==> src/rtl/r4k_mem_arbiter.sv <==
// Arbitrates instruction fetches and data accesses onto one shared memory port, one access at a time.
// Define R4K_ARB_RR_EN for round-robin arbitration; default build gives data fixed priority.
module r4k_mem_arbiter #(
    parameter int unsigned MAX_WAIT = 255
) (
    input  logic        clk,
    input  logic        reset,
    input  logic        instr_read,
    input  logic [63:0] instr_address,
    output logic [31:0] instr_in,
    output logic        instr_ready,
    input  logic        data_read,
    input  logic        data_write,
    input  logic [63:0] data_address,
    input  logic [63:0] data_out,
    input  logic [7:0]  data_mask,
    output logic [63:0] data_in,
    output logic        data_ready,
    output logic [63:0] mem_address,
    output logic [63:0] mem_wdata,
    output logic [7:0]  mem_mask,
    output logic        mem_read,
    output logic        mem_write,
    input  logic [63:0] mem_rdata,
    input  logic        mem_ready,
    output logic        bus_error,
    output logic [1:0]  dbg_state_o
);

    typedef enum logic [1:0] {
        IDLE    = 2'd0,
        GRANT_I = 2'd1,
        GRANT_D = 2'd2
    } state_t;

    localparam logic [15:0] MAX_WAIT_W = 16'(MAX_WAIT);

    state_t      state_q, state_d;
    logic        last_d_q, last_d_d;
    logic [63:0] addr_q, addr_d;
    logic [63:0] wdata_q, wdata_d;
    logic [7:0]  mask_q, mask_d;
    logic        write_q, write_d;
    logic [15:0] wait_q, wait_d;

    logic req_i, req_d, pick_d, busy, timeout, done, strobe_en;

    assign req_i = instr_read;
    assign req_d = data_read | data_write;

`ifdef R4K_ARB_RR_EN
    // On a tie, the requester that did not win last time gets the bus.
    assign pick_d = req_d && (!req_i || !last_d_q);
`else
    assign pick_d = req_d;
`endif

    assign busy      = (state_q != IDLE);
    // A response arriving in the timeout cycle wins: it is a normal completion.
    assign timeout   = busy && !mem_ready && (wait_q == MAX_WAIT_W);
    assign done      = busy && (mem_ready || timeout);
    assign strobe_en = busy && !timeout;

    always_ff @(posedge clk or posedge reset) begin
        if (reset) begin
            state_q  <= IDLE;
            last_d_q <= 1'b0;
            addr_q   <= 64'h0;
            wdata_q  <= 64'h0;
            mask_q   <= 8'h0;
            write_q  <= 1'b0;
            wait_q   <= 16'h0;
        end else begin
            state_q  <= state_d;
            last_d_q <= last_d_d;
            addr_q   <= addr_d;
            wdata_q  <= wdata_d;
            mask_q   <= mask_d;
            write_q  <= write_d;
            wait_q   <= wait_d;
        end
    end

    always_comb begin
        state_d  = state_q;
        last_d_d = last_d_q;
        addr_d   = addr_q;
        wdata_d  = wdata_q;
        mask_d   = mask_q;
        write_d  = write_q;
        wait_d   = wait_q;
        case (state_q)
            IDLE: begin
                if (req_i || req_d) begin
                    wait_d = 16'h0;
                    if (pick_d) begin
                        state_d  = GRANT_D;
                        last_d_d = 1'b1;
                        addr_d   = data_address;
                        wdata_d  = data_out;
                        mask_d   = data_mask;
                        write_d  = data_write;
                    end else begin
                        state_d  = GRANT_I;
                        last_d_d = 1'b0;
                        addr_d   = instr_address;
                        wdata_d  = 64'h0;
                        mask_d   = instr_address[2] ? 8'hF0 : 8'h0F;
                        write_d  = 1'b0;
                    end
                end
            end
            default: begin
                if (done) begin
                    state_d = IDLE;
                end else begin
                    wait_d = wait_q + 16'h1;
                end
            end
        endcase
    end

    assign mem_read    = strobe_en && !write_q;
    assign mem_write   = strobe_en && write_q;
    assign mem_address = busy ? addr_q : 64'h0;
    assign mem_wdata   = busy ? wdata_q : 64'h0;
    assign mem_mask    = busy ? mask_q : 8'h0;

    assign instr_ready = (state_q == GRANT_I) && done;
    assign data_ready  = (state_q == GRANT_D) && done;
    assign bus_error   = timeout;

    // Timed-out completions return zero data.
    assign instr_in = (instr_ready && mem_ready) ? (addr_q[2] ? mem_rdata[63:32] : mem_rdata[31:0]) : 32'h0;
    assign data_in  = (data_ready && mem_ready) ? mem_rdata : 64'h0;

    assign dbg_state_o = state_q;

endmodule

==> config.mk <==
export PLATFORM = ihp-sg13g2
export DESIGN_NAME = r4k_mem_arbiter
export DESIGN_NICKNAME = d
export VERILOG_FILES = /design/src/rtl/r4k_mem_arbiter.sv
export SDC_FILE = /design/constraint.sdc
export NUM_CORES = 1
export LEC_CHECK = 0
export BUFFER_PORTS_ARGS = -buffer_cell sg13g2_buf_4
export CORE_MARGIN = 25
export CORE_UTILIZATION = 51
export DETAILED_ROUTE_END_ITERATION = 6
export PLACE_DENSITY = 0.88
export REMOVE_ABC_BUFFERS = 1
export SLEW_MARGIN = 30
export SYNTH_ARGS = -nofsm -noshare
export SYNTH_HDL_FRONTEND = slang
export SYNTH_SLANG_ARGS = --single-unit
==> constraint.sdc <==
create_clock -name clk -period 5.4 [get_ports clk]
set_input_delay 1.08 -clock clk [delete_from_list [all_inputs] [get_ports clk]]
set_output_delay 1.08 -clock clk [all_outputs]
set_load 0.02 [all_outputs]
Word-level counts from Yosys, hierarchy flattened
Index checks and enable logic that the tools add are counted.
- register bits after elaboration: 155
- bits of input ports: 270
- output and inout bits: 239
- add/subtract/negate cells: 1
- equality and inequality tests: 5
- muxes and demuxes: 18
- bitwise operators: 1
- reductions and logical operators: 21
- operators with widths (kind ; count):
    64-bit two-way mux ; 5
    32-bit two-way mux ; 2
    16-bit two-way mux ; 3
    8-bit two-way mux ; 3
    16-bit by 1-bit adder with 16-bit output (second input constant) ; 1
    16-bit by 8-bit equality test with 1-bit output (second input constant) ; 1
    1-bit logical AND ; 10
    2-bit two-way mux ; 4
    2-bit AND reduction ; 3
    2-bit nonzero test ; 2
    1-bit logical NOT ; 3
    2-bit by 1-bit equality test with 1-bit output (second input constant) ; 1
    2-bit equality test (second input constant) ; 1
    2-bit logical NOT ; 1
    1-bit logical OR ; 2
    2-bit by 1-bit inequality test with 1-bit output (second input constant) ; 1
    2-bit inequality test (second input constant) ; 1
    1-bit two-way mux ; 1
    1-bit OR ; 1

Depth between registers and ports, before layout
- depth after elaboration: 8
- gate-level depth with buffers: 7
- mapped depth without buffers: 5

Worst setup path before layout
Ideal clock, no wire load.
- path kind: input -> output
- start point: input port mem_ready
- end point: output port mem_read
- data arrival time: 1.714 ns
- setup slack: 2.606 ns
- stages: 6
- buffers on the path: 1
- cell sequence: inv_1 -> nand3_1 -> buf_1 -> or3_1 -> inv_1 -> nor3_1
- word-level cells in the longest chain between the ends: 6
- RTL lines (what ; RTL line ; text):
    from (decl) ; 25 ; input logic mem_ready,
    1-bit logical NOT ; 60 ; assign timeout = busy && !mem_ready && (wait_q == MAX_WAIT_W);
    1-bit logical AND (2 in series) ; 60 ;
    via bus_error ; 26 ; output logic bus_error,
    1-bit logical NOT ; 62 ; assign strobe_en = busy && !timeout;
    1-bit logical AND ; 62 ;
    1-bit logical AND ; 123 ; assign mem_read = strobe_en && !write_q;
    to (decl) ; 22 ; output logic mem_read,
The timed path passes the listed nets, and every way through them passes these cells.

Worst setup path in the final report
- start point: input port mem_ready
- end point: output port data_in[24]
- word-level cells in the longest chain between the ends: 8
- RTL lines (what ; RTL line ; text):
    1-bit logical NOT ; 60 ;
    1-bit logical AND (2 in series) ; 60 ;
    1-bit logical OR ; 61 ; assign done = busy && (mem_ready || timeout);
    1-bit logical AND ; 61 ;
    1-bit logical AND ; 130 ; assign data_ready = (state_q == GRANT_D) && done;
    1-bit logical AND (*) ; 135 ; assign data_in = (data_ready && mem_ready) ? mem_rdata : 64'h0;
    64-bit two-way mux (*) ; 135 ;
    to (decl) ; 17 ; output logic [63:0] data_in,
Every way passes the cells marked *; elsewhere a longest branch is shown, timed or not.

==> flow_metrics.env <==
export IMPL_regToRegStartpoint="dbg_state_o[0]$_DFFE_PP0P_"
export IMPL_synth_top_flop_cell="sg13g2_dfrbpq_1"
export IMPL_synth_warning_count=1
export IMPL_finalWirelength_um=57100
export IMPL_cp_required_ns=4.32
export IMPL_final_common_cell="sg13g2_buf_4"
export IMPL_floorplan_initialDensity_pct=52.4
export IMPL_boundaryPins=509
export IMPL_cts_max_path_buffers=3
export IMPL_die_ar_um2=50200
export IMPL_wire_length_on_metal4_um=2750
export IMPL_globalplace_congestion=0.605
export IMPL_synth_yosys_seq_area_share_pct=49.1
export IMPL_rows=45
export IMPL_cts_sinks=155
export IMPL_ys_top_cells_by_area="sg13g2_dfrbpq_1, sg13g2_mux2_1, sg13g2_and2_1, sg13g2_a22oi_1, sg13g2_a21oi_1"
export IMPL_synth_compound_area_share_pct=8.45
export IMPL_wire_length_on_metal3_um=23000
export IMPL_drive_gt1_share_pct=37.0
export IMPL_via_count=9171
export IMPL_final_seq_area_um2=7590
export IMPL_final_report_max_slew_violation_count=0
export IMPL_report_final_hold_viol_count=0
export IMPL_overall_global_routing_resource_usage_pct=14.7
export IMPL_total_area_of_multi_input_combinational_cells_um2=6860
export IMPL_fmax_ghz=0.292
export IMPL_layout_area_overhead_vs_synth_pct=59.2
export IMPL_layout_cells_non_filler=1512
export IMPL_violations_in_the_final_reports="fanout limit"
export IMPL_synth_simple_gate_area_share_pct=19.4
export IMPL_crit_path_start_kind="input pin"
export IMPL_dr_pass1_iters=5
export IMPL_maxSlewHeadroom_pct=78.2
export IMPL_worst_path_max_fanout=8
export IMPL_worst_setup_path_end_kind="output pin"
export IMPL_synth_cell_types=28
export IMPL_ctsResizeCount=0
export IMPL_numPlacedInstances=1458
export IMPL_final_critical_period_ns=3.43
export IMPL_max_cap_violations=0
export IMPL_post_synth_instance_area_um2=15500
export IMPL_synth_top_cell_area_share_pct=49.1
export IMPL_drt_metal2_wl_um=31100
export IMPL_power_leakage_nw=594
export IMPL_clkLatencyLatePin_ns=0.37
export IMPL_number_of_global_route_vias_before_repair=9234
export IMPL_rsz0062_at_grt="false"
export IMPL_die_width_um=224
export IMPL_num_tap_cells=0
export IMPL_path_clk_slew_ns=0.02
export IMPL_cell_pwr_density_nw_per_um2=246
export IMPL_ctsHtreeMaxLevel=5
export IMPL_overflow=0
export IMPL_cp_data_arrival_time_ns=2.35
export IMPL_detail_route_drc_violations=0
export IMPL_root_driver="sg13g2_buf_8"
export IMPL_worst_setup_path_type="input pin to output pin"
export IMPL_startpoint="mem_ready"
export IMPL_num_fill_cells=996
export IMPL_port_buffers=508
export IMPL_grt_first_pass_wirelength_um=80800
export IMPL_synth_area_per_cell_um2=17.0
export IMPL_setup_viol_count_final=0
export IMPL_irDropWorstVdd_v=0.00323
export IMPL_synthXorXnorAreaFrac_pct=0
export IMPL_worst_setup_slack_after_layout_ns=1.97
export IMPL_postLayoutCoreUtil_pct=83.5
export IMPL_max_slew_worst_pin_slew_ns=0.546
export IMPL_cts_repair_timing_setup_buffer_count=0
export IMPL_dp_slack_ns=2.00
export IMPL_timing_hold_worst_start="mask_q[1]$_DFFE_PP0P_"
export IMPL_wl_per_cell_um=37.8
export IMPL_hold_path_class="flop to flop"
export IMPL_layout_common_cells="sg13g2_buf_4, sg13g2_and2_1, sg13g2_dfrbpq_1, sg13g2_mux2_1, sg13g2_buf_1"
export IMPL_first_iter_violations=623
export IMPL_timing_setup_tns_ns=0
export IMPL_numCtsBuffers=49
export IMPL_final_antenna_net_count=0
export IMPL_syn_instance_count=909
export IMPL_route_detailed_vias_per_inst=6.07
export IMPL_final_nets=1779
export IMPL_tritoncts="built"
export IMPL_postSynthRegisterBits=155
export IMPL_multiplexer_share_of_the_synthesized_area_pct=16.6
export IMPL_core_region_area_um2=29500
export IMPL_fanout_violations=1
export IMPL_grt_start_max_net_pins=17
export IMPL_fin_crit_sh_pct=63.5
export IMPL_synth_top_area_cell="sg13g2_dfrbpq_1"
export IMPL_fp_dieH_um=224
export IMPL_antenna_violations_before_repair=0
export IMPL_dominant_combinational_cell_family_by_area_after_synthesis="simple AND/OR/NAND/NOR gates"
export IMPL_worst_clock_skew_ns=0.00661
export IMPL_hold_worst_slack_ns=0.287
export IMPL_postCtsHoldBufs=0
export IMPL_n_diodes=0
export IMPL_outcome="finished, violations left"
export IMPL_detailed_place_hpwl_um=45800
-- power breakdown --
part / switching [mW] / internal (mW)
sequential: 0.202 / 2.26
clock: 0.395 / 0.880
combinational: 1.17 / 1.14
total: 1.76 / 4.28
-- cell type report --
class	instances	area share (%)
Clock buffer	49	6.11
Clock inverter	5	0.111
Inverter	75	1.66
Multi-Input combinational cell	604	27.9
Sequential cell	155	30.9
Timing Repair Buffer	624	33.4
-- cell usage after synthesis (7+ instances only) --
library cell	instances
sg13g2_dfrbpq_1	155
sg13g2_nand2b_1	34
sg13g2_nor3_1	13
sg13g2_a22oi_1	64
sg13g2_buf_2	25
sg13g2_inv_1	75
sg13g2_o21ai_1	10
sg13g2_nand2_1	42
sg13g2_a21o_1	7
sg13g2_buf_1	49
sg13g2_nor2_1	16
sg13g2_a21oi_1	46
sg13g2_and2_1	208
sg13g2_mux2_1	141
-- logic make-up (layout without fill, tap and decap cells) --
kind of cell           Yosys count  count (layout)
muxes                          141             141
AOI/OAI and AO/OA              128             128
DFF                            155             155
and+or+nand+nor                335             335
buffers and inverters          150             753
-- worst paths after layout --
check	endpoint	cells after the start	slack, ns
setup / recovery	data_in[24]	9	1.97
hold / removal	mask_q[1]$_DFFE_PP0P_	2	0.29
setup reg to reg	wdata_q[32]$_DFFE_PP0P_	10	3.20
hold reg to reg	mask_q[1]$_DFFE_PP0P_	2	0.29
max in group asynchronous	wdata_q[1]$_DFFE_PP0P_	7	3.11
min in group asynchronous	addr_q[60]$_DFFE_PP0P_	2	1.08
-- metal layers --
| metal | GRT usage (%) | up-vias | share of wire (%) |
|---|---|---|---|
| Metal5 | 0.212 | - | 0.41 |
| Metal4 | 0.644 | 6 | 4.8 |
| Metal3 | 21.0 | 363 | 40 |
| Metal2 | 38.8 | 4446 | 54 |
| Metal1 | - | 4356 | - |
-- critical path, stage by stage --
cell           delay (ns)
sg13g2_buf_4         0.07
sg13g2_inv_1         0.09
sg13g2_nor2_1        0.21
sg13g2_buf_1         0.16
sg13g2_buf_1         0.15
sg13g2_buf_1         0.17
sg13g2_buf_1         0.18
sg13g2_and2_1        0.13
sg13g2_buf_4         0.10
-- flip-flops by register name (all words and copies together) (netlist names) --
register	cells
wait_q	16
mask_q	8
dbg_state_o	2
wdata_q	64
addr_q	64
write_q	1
-- through the flow --
step	area (µm²)	power, mW
finish	24600	6.04
global route	24600	6.28
CTS	24600	6.04
detailed placement	23100	4.69
global placement	23100	4.63
floorplan	14900	3.73
No activity file was read; power rests on OpenSTA's default activity.
